**config.mk**
```make
export PLATFORM = ihp-sg13g2
export DESIGN_NAME = time_mon_tab
export DESIGN_NICKNAME = d
export VERILOG_FILES = /design/src/rtl/time_mon_pkg.sv /design/src/rtl/time_mon_ch.sv /design/src/rtl/time_mon_tab.sv
export SDC_FILE = /design/constraint.sdc
export NUM_CORES = 1
export LEC_CHECK = 0
export BUFFER_PORTS_ARGS = -buffer_cell sg13g2_buf_2
export CORE_MARGIN = 24
export CORE_UTILIZATION = 46
export CTS_CLUSTER_DIAMETER = 40
export CTS_CLUSTER_SIZE = 6
export DETAILED_ROUTE_END_ITERATION = 12
export HOLD_SLACK_MARGIN = 0.12
export PLACE_DENSITY_LB_ADDON = 0.1
export SLEW_MARGIN = 10
export SYNTH_ARGS = -nofsm -noshare
export SYNTH_HDL_FRONTEND = slang
export SYNTH_SLANG_ARGS = --single-unit
export TNS_END_PERCENT = 20
```
**constraint.sdc**
```tcl
create_clock -name clk -period 2.95 [get_ports clk]
set_input_delay 0 -clock clk [delete_from_list [all_inputs] [get_ports clk]]
set_output_delay 0 -clock clk [all_outputs]
set_load 0.02 [all_outputs]
```
**src/rtl/time_mon_pkg.sv**
```systemverilog
// Shared types and parameter defaults for the interval timing monitor.
package time_mon_pkg;

    typedef enum logic [0:0] {
        IDLE = 1'b0,
        RUN  = 1'b1
    } ch_state_e;

    typedef enum logic [1:0] {
        SEL_LAST = 2'd0,
        SEL_MIN  = 2'd1,
        SEL_MAX  = 2'd2,
        SEL_CNT  = 2'd3
    } rd_sel_e;

    localparam int DEF_NUM_CH = 3;
    localparam int DEF_CNT_W  = 32;
    localparam int DEF_NUM_W  = 16;

endpackage

```
**src/rtl/time_mon_ch.sv**
```systemverilog
// One timing channel: IDLE/RUN FSM, saturating interval counter,
// last/min/max/count statistics and sticky overflow/error flags.
module time_mon_ch
    import time_mon_pkg::*;
#(
    parameter int CNT_W = DEF_CNT_W,
    parameter int NUM_W = DEF_NUM_W
) (
    input  logic             clk,
    input  logic             rst,
    input  logic             en,
    input  logic             clr,
    input  logic             start,
    input  logic             stop,
    output logic             busy,
    output logic             ovf,
    output logic             err,
    output logic [CNT_W-1:0] last_val,
    output logic [CNT_W-1:0] min_val,
    output logic [CNT_W-1:0] max_val,
    output logic [NUM_W-1:0] count
);

    localparam logic [CNT_W-1:0] CNT_MAX = '1;
    localparam logic [NUM_W-1:0] NUM_MAX = '1;

    ch_state_e        state;
    logic [CNT_W-1:0] cnt;
    logic             rec;

    assign busy = (state == RUN);
    assign rec  = (state == RUN) && stop;

    always_ff @(posedge clk) begin
        if (rst || clr) begin
            state    <= IDLE;
            cnt      <= '0;
            last_val <= '0;
            min_val  <= '1;
            max_val  <= '0;
            count    <= '0;
            ovf      <= 1'b0;
            err      <= 1'b0;
        end else begin
            unique case (state)
                IDLE: begin
                    if (start && en) begin
                        state <= RUN;
                        cnt   <= CNT_W'(1);
                    end else if (stop && !start) begin
                        err <= 1'b1;
                    end
                end
                RUN: begin
                    if (cnt == CNT_MAX) ovf <= 1'b1;
                    // a same-cycle start re-arms right after recording
                    if (stop) begin
                        if (start && en) begin
                            cnt <= CNT_W'(1);
                        end else begin
                            state <= IDLE;
                            cnt   <= '0;
                        end
                    end else if (cnt != CNT_MAX) begin
                        cnt <= cnt + CNT_W'(1);
                    end
                end
                default: state <= IDLE;
            endcase
            if (rec) begin
                last_val <= cnt;
                if (cnt < min_val) min_val <= cnt;
                if (cnt > max_val) max_val <= cnt;
                if (count != NUM_MAX) count <= count + NUM_W'(1);
            end
        end
    end

endmodule

```
**src/rtl/time_mon_tab.sv**
```systemverilog
// Multi-channel interval monitor: NUM_CH timing channels plus a
// registered one-cycle-latency statistics read port.
module time_mon_tab
    import time_mon_pkg::*;
#(
    parameter int NUM_CH = DEF_NUM_CH,
    parameter int CNT_W  = DEF_CNT_W,
    parameter int NUM_W  = DEF_NUM_W,
    localparam int RW    = (NUM_CH > 1) ? $clog2(NUM_CH) : 1
) (
    input  logic              clk,
    input  logic              rst,
    input  logic              en,
    input  logic              clr,
    input  logic [NUM_CH-1:0] ch_start,
    input  logic [NUM_CH-1:0] ch_stop,
    input  logic              rd_req,
    input  logic [RW-1:0]     rd_ch,
    input  logic [1:0]        rd_sel,
    output logic              rd_vld,
    output logic [CNT_W-1:0]  rd_data,
    output logic [NUM_CH-1:0] busy,
    output logic [NUM_CH-1:0] ovf,
    output logic [NUM_CH-1:0] err
);

    localparam int DEPTH = 1 << RW;

    logic [CNT_W-1:0] last_a [DEPTH];
    logic [CNT_W-1:0] min_a  [DEPTH];
    logic [CNT_W-1:0] max_a  [DEPTH];
    logic [CNT_W-1:0] cnt_a  [DEPTH];
    logic [CNT_W-1:0] sel_data;

    for (genvar i = 0; i < DEPTH; i++) begin : g_ch
        if (i < NUM_CH) begin : g_real
            logic [NUM_W-1:0] n;
            time_mon_ch #(
                .CNT_W (CNT_W),
                .NUM_W (NUM_W)
            ) u_ch (
                .clk      (clk),
                .rst      (rst),
                .en       (en),
                .clr      (clr),
                .start    (ch_start[i]),
                .stop     (ch_stop[i]),
                .busy     (busy[i]),
                .ovf      (ovf[i]),
                .err      (err[i]),
                .last_val (last_a[i]),
                .min_val  (min_a[i]),
                .max_val  (max_a[i]),
                .count    (n)
            );
            assign cnt_a[i] = CNT_W'(n);
        end else begin : g_pad
            // unpopulated channel slots read back as zero
            assign last_a[i] = '0;
            assign min_a[i]  = '0;
            assign max_a[i]  = '0;
            assign cnt_a[i]  = '0;
        end
    end

    always_comb begin
        sel_data = '0;
        unique case (rd_sel_e'(rd_sel))
            SEL_LAST: sel_data = last_a[rd_ch];
            SEL_MIN:  sel_data = min_a[rd_ch];
            SEL_MAX:  sel_data = max_a[rd_ch];
            SEL_CNT:  sel_data = cnt_a[rd_ch];
            default:  sel_data = '0;
        endcase
    end

    always_ff @(posedge clk) begin
        if (rst) begin
            rd_vld  <= 1'b0;
            rd_data <= '0;
        end else begin
            rd_vld <= rd_req;
            if (rd_req) rd_data <= sel_data;
        end
    end

endmodule
```
==> results of run 1 <==
## power by group
part	switching, W	internal (W)
Combinational	0.000430	0.000220
Sequential	0.0000326	0.00860
Clock	0.00320	0.00905
Total	0.00366	0.0179
## registers in the layout (all words and copies together) (netlist names)
signal and cells:
g_ch.g_real.u_ch.busy 3, g_ch.g_real.u_ch.cnt 96, g_ch.g_real.u_ch.count 48, g_ch.g_real.u_ch.err 3, g_ch.g_real.u_ch.last_val 96, g_ch.g_real.u_ch.max_val 96, g_ch.g_real.u_ch.min_val 96, g_ch.g_real.u_ch.ovf 3
rd_data 32, rd_vld 1
## synthesized netlist by cell type (105+ instances only)
cell      instances
dfrbpq_1        474
nand2_1         466
buf_1           299
nor2_1          295
o21ai_1         270
a21oi_1         238
nand2b_1        232
mux2_1          227
and2_1          139
nand4_1         133
inv_1           129
nor2b_1         115
a22oi_1         105
## area by class of cell
type	count	area [um^2]
Timing Repair Buffer	454	3593
Inverter	132	723.9
Clock buffer	187	8265
Sequential cell	474	23220
Multi-Input combinational cell	2752	28360
Tie cell	474	3440
Fill cell	6825	53950
Clock inverter	72	471.7
## metal layers
metal	routed length [um]	track usage
Metal4	7354	0.005475
Metal5	516	0.001319
Metal3	68200	0.1986
Metal2	70250	0.2724
## worst max path at each step
stage,from,to,slack [ns],depth (start not counted)
finish,g_ch[1].g_real.u_ch.cnt[1],g_ch[1].g_real.u_ch.min_val[27],0.49,10
CTS,g_ch[1].g_real.u_ch.cnt[2],g_ch[1].g_real.u_ch.min_val[27],0.48,10
detailed placement,g_ch[1].g_real.u_ch.cnt[1],g_ch[1].g_real.u_ch.min_val[17],0.49,10
global placement,g_ch[1].g_real.u_ch.cnt[11],g_ch[1].g_real.u_ch.min_val[20],0.55,11
floorplan,g_ch[1].g_real.u_ch.cnt[21],g_ch[1].g_real.u_ch.max_val[6],1.20,12
global route,g_ch[1].g_real.u_ch.cnt[2],g_ch[1].g_real.u_ch.min_val[27],0.32,10
## worst max-delay path, cell delays in order, from the launching register on
cell and delay [ns]:
dfrbpq_1 0.26, inv_1 0.12, a22oi_1 0.09, a21o_1 0.14, a221oi_1 0.15, nor3_1 0.11
a221oi_1 0.24, nor4_1 0.11, a221oi_1 0.60, buf_2 0.32, mux2_1 0.19
## stage by stage
stage / power (W) / utilization / hold slack, ns / std cells / setup WS, ns
6_report: 0.02153 / 0.5579 / 0.1949 / 4545 / 0.4900
2_1_floorplan: 0.009107 / - / 0.1236 / 4303 / 1.199
3_3_place_gp: 0.009308 / 0.4837 / 0.2146 / 4267 / 0.5548
3_5_place_dp: 0.009307 / 0.4837 / 0.2177 / 4267 / 0.4938
5_1_grt: 0.02197 / 0.5579 / 0.1762 / 4545 / 0.3162
4_1_cts: 0.02155 / 0.5579 / 0.1466 / 4545 / 0.4830
## kinds of logic (layout without fill, tap and decap cells)
family / count (synthesis) / count (layout) / share of synthesized area
AND/OR/NAND/NOR: 1694 / 1694 / 0.2585
flip-flops: 474 / 474 / 0.4097
other: 1 / 474 / 0.0001280
XOR/XNOR: 106 / 106 / 0.02715
buffers and inverters: 603 / 845 / 0.08992
AO/OA/AOI/OAI: 695 / 695 / 0.1218
multiplexers: 257 / 257 / 0.09283
## repair_timing
action                    4_1_cts  5_1_grt
hold buffers                   19        0
setup buffers                   0        0
hold endpoints to repair       83        0
==> results.md, run 1 <==
- Summing all placed instances gives a cell area of 0.05903 mm^2.
- From synthesis to final layout, the design area changed by 20.09%.
- The setup-violating endpoint count in the final report is 0.
- The total die area is 0.1592 mm^2.
- Measured against its own limit, the worst slew margin works out to 0.7212.
- The hold violation total from the final report came to 0.
- The clock drives 474 sinks.
- After clock tree synthesis, the clock-pin slew on the worst setup and hold paths is 0.02 ns.
- Dividing the detail-routed wire length by the instance count gives 32.19 um.
- For this design the static power due to leakage is 3770 nW.
- The number of resized instances in the post-cts repair step is 0.
- In the synthesized netlist, the number of instances is 3830.
- The maximum vdd drop is 7815 uV.
- The routed design has 146.3 mm of wire.
- The congestion estimate from routability-driven global placement came to 0.5239.
- The share of synthesized area in the top cell type comes to 0.4097.
- The worst-case register-to-register setup slack is 0.49 ns.
- The number of buffers created by CTS is 177.
- The count of pins over their slew limit is 0.
- During tapcell insertion the tool placed 0 well taps.
- The synthesized flop and latch total is 474.
- The number of antenna violations at the first check in global routing came to 0.
- Static timing analysis puts the maximum clock frequency at 0.4065 GHz.
- Detailed placement finished with a half-perimeter wire length of 116.8 mm.
- The final period demand of the worst path is 2.460 ns.
- STA classifies the critical path endpoint as a flop.
- Once layout is done, the placed cells without fillers occupy 0.06807 mm^2.
- The startpoint identified for the worst register-to-register timing path is g_ch[1].g_real.u_ch.cnt[1].
- The required time reported for the critical path endpoint is 3.23 ns.
- The category of the critical setup timing path is flop to flop.
- The number of distinct library cells after synthesis is 39.
- Using the TritonRoute via totals, the vias-per-cell ratio works out to 6.206.
- The cell type with the largest total area after synthesis is dfrbpq_1.
- The number of antenna diodes in the final layout is 0.
- The total power density per cell area is 316.3 mW/mm^2.
- The mean cell area of the mapped netlist is 14.80 um^2.
- The total number of placement rows is 92.
- The maximum root-to-sink buffer count is 4.
- The number of antenna-violating nets in the routed design is 0.
- The worst-margin pin slew is 0.6991 ns.
- After synthesis, the cell types taking the most area are dfrbpq_1, mux2_1, nand2_1, o21ai_1, buf_1.
- The count of port buffers added during placement is 56.
- The flow ran to the end, but the final reports show violations.
- In this run the critical register-to-register path is captured at g_ch[1].g_real.u_ch.min_val[27].
- The number of design-rule violations left by the first detailed-router iteration is 1631.
- For this block, the via count after detailed routing is 28210.
- The fraction of final layout cells sized beyond drive strength 1 is 0.07063.
- Measured in cells, the most critical reg-to-reg path has a length of 10.
- The net count reported at finish is 4480.
- The via count of the first global-routing pass was 27550.
- The H-tree was split into 5 levels.
- The count of max-cap constraint violations is 0.
- The origin of the worst min-delay path is en.
- For hold timing, the worst endpoint is g_ch[1].g_real.u_ch.cnt[0].
- Measured along the y axis, the die boundary spans 399.0 um.
- The floorplan core area is 0.1220 mm^2.
- The max-fanout violation count is 1.
- The final period utilization is 0.8339.
- The cell chosen for the clock root is buf_16.
- Leaving out fill and tap cells, the most frequent cells in the layout are dfrbpq_1, tiehi, nand2_1, buf_1, nor2_1.
- After detailed routing, the number of remaining DRC violations is 0.
- The effective utilization at floorplan is 0.4645.
- The number of warnings printed during yosys synthesis is 1.
- Entering global routing, the biggest net connects 17 pins.
- The CTS tree is built.
- The worst-case clock skew is 0.009010 ns.
- The number of placed I/O pins is 57.
- The worst hold path class is primary input to flop.
- The residual overflow from global routing is 0.
- In the final timing run, aggregate negative setup slack is 0 ns.
- The overall track demand over capacity in global routing is 0.1177.
- The first global-routing pass estimated 213.2 mm of wire.
- At the later pin of the worst-skew pair, clock insertion delay measures 0.40 ns.
- The number of iterations in the first detailed-routing pass is 4.
- The number of cells on the worst hold path is 5.
- The die is 399.0 um wide.
- The data arrival time at the worst-slack endpoint is 2.74 ns.
- Of the synthesized area, sequential elements account for 0.4097.
- After synthesis the cells add up to 0.05668 mm^2.
- The final reports fail on fanout limit.
- The type of origin of the critical path is a flop.
- Setup repair after global routing left no endpoint under its margin.
- The primary flip-flop cell chosen by synthesis mapping is dfrbpq_1.
- The maximum fanout along the worst path is 8.
Power figures use the tool's default switching activity.
==> run 2, diff against run 1 <==
==> constraint.sdc (replaced) <==
create_clock -name clk -period 2.45 [get_ports clk]
set_input_delay 0 -clock clk [delete_from_list [all_inputs] [get_ports clk]]
set_output_delay 0 -clock clk [all_outputs]
set_load 0.02 [all_outputs]
==> results.md, run 2 (synthesis gave the netlist of run 1 again) <==
- The run finished, with violations left.
- The checks that failed: fanout limit.
- The maximum frequency from static timing analysis is 0.4438 GHz.
- The worst hold path class is primary input to flop.
- For this design the ratio of total power to cell area is 381.0 mW/mm^2.
- The number of design-rule violations left by the first detailed-router iteration is 1793.
- The cell chosen for the clock root is buf_16.
- The insertion delay of the later-clocked pin in the worst-skew pair is 0.40 ns.
- At the end of routability-driven placement, the weighted congestion stood at 0.5410.
- The net count reported at finish is 4517.
- Setup repair after global routing left no endpoint under its margin.
- The number of antenna violations at the first check in global routing is 0.
- Compared with the post-synthesis result, the final layout area differs by 21.03%.
- The maximum number of pins on one net before global-route repair is 17.
- The first global-routing pass estimated 215.0 mm of wire.
- After floorplanning, the core was divided into 92 placement rows.
- The max-fanout violation count is 1.
- The hold violation total from the final report is 0.
- The effective utilization at floorplan is 0.4645.
- The count of max-cap constraint violations is 0.
- The amount of wire on Metal3 after detailed routing is 70.26 mm.
- The highest layer touched by signal routing is Metal5.
- After clock tree synthesis, the repair step resized 0 gates.
- The final-layout fill cell count is 6746.
- The residual overflow from global routing is 0.
- The worst-margin pin slew is 0.5583 ns.
- The clock net in this run drives a total of 474 sinks.
- The worst setup path is captured at a flop.
- In this run the standard cell core region covers 0.1220 mm^2.
- The worst path in the final design needs a cycle of 2.253 ns, including I/O delays and setup.
- Of the cells placed in the final design, the portion with a size suffix greater than 1 is 0.07634.
- After detailed placement, the design holds a cell count of 4302.
- The first detailed-routing pass took 5 iterations.
- The worst-case clock skew is 0.01467 ns.
- The floorplan step defined a die boundary enclosing 0.1592 mm^2.
- Excluding fillers, the count of instances in the completed layout stands at 4585.
- The setup-violating endpoint count in the final report is 0.
- For the worst setup path, the data required time is 2.73 ns.
- Summed over all layers, the routed wires come to 147.6 mm.
- The library cells used most frequently in the layout, excluding fill and tap cells, are dfrbpq_1, tiehi, nand2_1, buf_1, nor2_1.
- Detailed placement ended at an HPWL of 118.2 mm.
- For this run, design rule violations remaining after detail routing come to 0.
- The cell at the slowest stage of the critical path is dfrbpq_1.
- For this run, the slowest stage of the critical path takes 0.25 ns.
- The ratio of routed vias to standard cells is 6.153.
- The maximum root-to-sink buffer count is 4.
- The count of port buffers added during placement is 56.
- The static power due to leakage is 3761 nW.
- The via count of the first global-routing pass came to 27730.
- For this block, wires on Metal2 add up to 69.70 mm.
- The number of placed I/O pins is 57.
- Measured along the x axis, the die boundary spans 399.0 um.
- After detailed routing, the Metal4 layer carries 7.266 mm of wire.
- The die is 399.0 um tall.
- The data arrival time at the worst-slack endpoint is 2.53 ns.
- TritonCTS built the clock tree.
- Dividing the detail-routed wire length by the instance count gives 32.19 um.
- The worst setup path is of the flop to flop kind.
- Registers take 0.02322 mm^2.
- For this floorplan the total number of well-tap instances is 0.
- The maximum vdd drop is 9808 uV.
- In the final layout, the multi-input gates occupy 0.02836 mm^2.
- The number of buffers created by CTS is 172.
- Traced cell by cell, the critical path runs through buf_1 -> nor2b_1 -> nor3_1 -> a221oi_1 -> or2_1 -> a221oi_1 -> or4_1 -> a221oi_1 -> a221oi_1 -> buf_8 -> buf_1 -> mux2_1.
- In the final timing run, aggregate negative setup slack is 0 ns.
- The maximum fanout along the worst path is 8.
- The final period utilization is 0.9198.
- The overall track demand over capacity in global routing is 0.1188.
- After clock tree synthesis, the clock-pin slew on the worst setup and hold paths is 0.02 ns.
- The count of pins over their slew limit is 0.
- The repair_antennas step left the layout with diodes totalling 0.
- The type of origin of the critical path is a flop.
- The detail route stage leaves a number of antenna-violating nets equal to 0.
- The depth of the CTS H-tree is 5.
- The most numerous cell on the critical path is a221oi_1.
- The via total after detailed routing is 28210.
- In this run the tightest slew margin relative to its limit is 0.7774.
run 2: changes by cell type in the layout (fill, tap and decap cells not counted):
cell	change
inv_1	-5
buf_1	+16
buf_2	+19
inv_2	-5
buf_8	+11
buf_4	+1
inv_4	+3
run 2: layout make-up:
class                   instances  area share
multi-input cells            2752      0.4134
clock inverters                65    0.006427
repair buffers                496     0.05885
inverters                     132     0.01055
tie cells                     474     0.05014
clock buffers                 192      0.1222
flip-flops and latches        474      0.3385
run 2: layer usage:
layer	vias to the layer above	global-route usage
Metal5	-	0.0008512
Metal4	15	0.005972
Metal3	859	0.2046
Metal2	13030	0.2698
Metal1	14310	-
run 2: critical path, delay by kind of cell, from the launching register on:
kind	cells	cell delay (ns)
AO/OA/AOI/OAI	4	0.61
buffers and inverters	3	0.55
flip-flops	1	0.25
multiplexers	1	0.22
AND/OR/NAND/NOR	4	0.50
run 2: through the flow:
stage	util	hold slack (ns)	setup slack [ns]	power, W	cell area, um^2
floorplan	-	0.1236	0.6993	0.01097	60120
global placement	0.4869	0.1742	0.1929	0.01121	59410
detailed placement	0.4869	0.1730	0.1927	0.01121	59420
CTS	0.5618	0.1311	0.1583	0.02615	68550
global route	0.5622	0.1605	0.02377	0.02667	68600
finish	0.5622	0.2098	0.1966	0.02614	68600
run 2: path summary, 6_finish.rpt:
path         slack (ns)                             end  cells after the start                        start
min reg2reg        0.27         g_ch[0].g_real.u_ch.ovf                      2      g_ch[0].g_real.u_ch.ovf
min                0.21         g_ch[2].g_real.u_ch.err                      5                  ch_start[2]
max reg2reg        0.20  g_ch[1].g_real.u_ch.max_val[5]                     12  g_ch[1].g_real.u_ch.cnt[17]
max                0.20  g_ch[1].g_real.u_ch.max_val[5]                     12  g_ch[1].g_real.u_ch.cnt[17]
run 2: power by group:
part           switching, W  internal (W)  total (W)
registers         0.0000397        0.0103     0.0104
clock network       0.00391        0.0110     0.0150
logic              0.000520      0.000273   0.000793
run 2: timing repair:
| action | 4_1_cts | 5_1_grt |
|---|---|---|
| endpoints found under the hold margin | 85 | 0 |
| hold buffers | 19 | 0 |
| endpoints found under the setup margin | 0 | 16 |
| setup buffers | 0 | 7 |
==> run 3, diff against run 2 <==
--- a/config.mk
+++ b/config.mk
@@ -6,6 +6,8 @@
 export NUM_CORES = 1
 export LEC_CHECK = 0
 export BUFFER_PORTS_ARGS = -buffer_cell sg13g2_buf_2
+export CELL_PAD_IN_SITES_DETAIL_PLACEMENT = 0
+export CELL_PAD_IN_SITES_GLOBAL_PLACEMENT = 1
 export CORE_MARGIN = 24
 export CORE_UTILIZATION = 46
 export CTS_CLUSTER_DIAMETER = 40
==> results.md, run 3 (synthesis gave the netlist of run 1 again) <==
- Clock tree synthesis inserted a total of 173 buffers.
- The share of total power dissipated in combinational logic is 0.031.
- The type of origin of the critical path is a flop.
- For the final database, setup skew stands at 0.01124 ns.
- Counting along the longest clock path gives a buffer depth of 4.
- Final hold analysis gives a worst-case slack of 0.1586 ns.
- In this run the horizontal extent of the chip is 399.0 um.
- The share of total power dissipated in the clock network is 0.571.
- The detailed router finished its first iteration with 1654 violations.
- The maximum number of pins on one net before global-route repair is 17.
- The wire length reported by the detailed router is 145.2 mm.
- The checks that failed: fanout limit.
- The number of iterations in the first detailed-routing pass is 5.
- The total power is 0.02608 W.
- The via count of the first global-routing pass is 28020.
- CTS built an H-tree with a depth of 5.
- The final layout contains 4525 nets.
- The number of antenna-violating nets in the routed design is 0.
- The via total after detailed routing is 28230.
- The hold violation total from the final report came to 0.
- The count of pins over their slew limit is 0.
- The switching power is 0.004478 W.
- During I/O placement, the number of pins put on the boundary was 57.
- The wire-length estimate of the detail-placed layout is 114.8 mm.
- After clock tree synthesis, the clock-pin slew on the worst setup and hold paths is 0.02 ns.
- Data arrives at the worst endpoint at 2.51 ns.
- The number of antenna violations at the first check in global routing is 0.
- The worst pin sits at a relative slew slack of 0.7499.
- Across the run, the number of max-cap violations was 0.
- At the end of routability-driven placement, the weighted congestion stood at 0.4945.
- The ratio of routed vias to standard cells is 6.157.
- Dividing the detail-routed wire length by the instance count gives 31.67 um.
- The clock drives 474 sinks.
- The worst hold path class is primary input to flop.
- The height of the die is 399.0 um.
- Leaving out fill and tap cells, the most frequent cells in the layout are dfrbpq_1, tiehi, nand2_1, buf_1, nor2_1.
- In this run the power density over the cells is 380.0 mW/mm^2.
- 0 antenna diodes ended up in the layout.
- The count of port buffers added during placement is 56.
- Setup violations remaining at the end of the flow were counted as 0.
- The floorplan core area is 0.1220 mm^2.
- The maximum vdd drop is 19530 uV.
- The total number of placement rows is 92.
- The type of destination of the critical path is a flop.
- The number of placed cells counting well taps is 4318.
- For this run, the share of the core covered by cells in the final layout is 0.5625.
- The filler-free cell count of the finished design is 4585.
- Of the total power, the share spent switching nets is 0.1717.
- The cell area reported after detailed placement is 0.05959 mm^2.
- The max-fanout violation count is 1.
- The category of the critical setup timing path is flop to flop.
- The internal portion of the total power is 0.02160 W.
- The overall track demand over capacity in global routing is 0.1164.
- At the later pin of the worst-skew pair, clock insertion delay measures 0.40 ns.
- The run finished, with violations left.
- The synthesis-to-finish area growth is 21.09%.
- At the worst endpoint, the required time is 2.73 ns.
- The CTS tree is built.
- The fraction of final layout cells sized beyond drive strength 1 is 0.07895.
- The flow inserted 0 tap cells.
- The cell chosen for the clock root is buf_16.
- After routing the design area is 0.06864 mm^2.
- The first global-routing pass estimated 212.3 mm of wire.
- The worst path needs 2.237 ns of the cycle, external delays included.
- The remaining design rule violation count is 0.
- Based on the critical path, the design can be clocked at up to 0.4470 GHz.
- The share of total power dissipated in sequential elements is 0.398.
- The total die area is 0.1592 mm^2.
- Summed over all cells, the static leakage comes to 3742 nW.
- The final period utilization is 0.9131.
- The worst-margin pin slew is 0.6272 ns.
- The initial utilization of the core area, before any placement, comes to 0.4645.
- In this run the worst path has a maximum fanout of 7.
- Summed over all layers, the global routing overflow is 0.
==> run 3: worst paths after layout <==
| path | slack (ns) | cells past startpoint | startpoint | to |
|---|---|---|---|---|
| setup / recovery | 0.21 | 13 | g_ch[1].g_real.u_ch.max_val[22] | g_ch[1].g_real.u_ch.max_val[21] |
| hold / removal | 0.16 | 4 | en | g_ch[0].g_real.u_ch.cnt[0] |
| setup reg to reg | 0.21 | 13 | g_ch[1].g_real.u_ch.max_val[22] | g_ch[1].g_real.u_ch.max_val[21] |
| hold reg to reg | 0.28 | 2 | g_ch[0].g_real.u_ch.ovf | g_ch[0].g_real.u_ch.ovf |
==> run 3: cell type report <==
cell class | count | area, um^2
Clock buffer | 190 | 8335
Multi-Input combinational cell | 2752 | 28370
Timing Repair Buffer | 503 | 4119
Tie cell | 474 | 3440
Clock inverter | 60 | 426.4
Inverter | 132 | 723.9
Sequential cell | 474 | 23220
Fill cell | 6783 | 53380
==> run 3: worst max-delay path, stage by stage, from the launching register on <==
cell and delay (ns):
dfrbpq_1 0.22, nand2b_1 0.11, nand4_1 0.16, nor4_2 0.17
nand3_1 0.11, buf_4 0.11, buf_1 0.08, nor4_2 0.16
nand3_1 0.10, or2_1 0.12, a221oi_1 0.16, buf_2 0.19
buf_1 0.22, mux2_1 0.20
==> run 3: timing repair <==
item,CTS,global route
setup buffers,0,2
gates resized for setup,0,5
hold endpoints to repair,62,0
hold buffers,15,0
setup endpoints to repair,0,39
==> run 3: through the flow <==
step | TNS, ns | setup slack [ns]
after global routing | -0.01235 | -0.01043
final | 0 | 0.2128
after CTS | 0 | 0.02670
after detailed placement | 0 | 0.02557
after global placement | 0 | 0.03940
after floorplan | 0 | 0.6993
==> run 3: routing by layer <==
layer / global-route usage / routed length (um) / share of wire / vias up
Metal2: 0.2793 / 72730 / 0.50 / 13160
Metal3: 0.1915 / 66290 / 0.46 / 739
Metal4: 0.003039 / 6078 / 0.042 / 12
Metal5: 0 / 105 / 0.00072 / -
Metal1: - / - / - / 14320
==> run 3: power groups by stage <==
stage,combinational [W],sequential [W],clock (W)
finish,0.000804,0.0104,0.0149
CTS,0.000792,0.0104,0.0149
detailed placement,0.000776,0.0105,0
global placement,0.000776,0.0105,0
global route,0.000884,0.0104,0.0153
floorplan,0.000513,0.0105,0
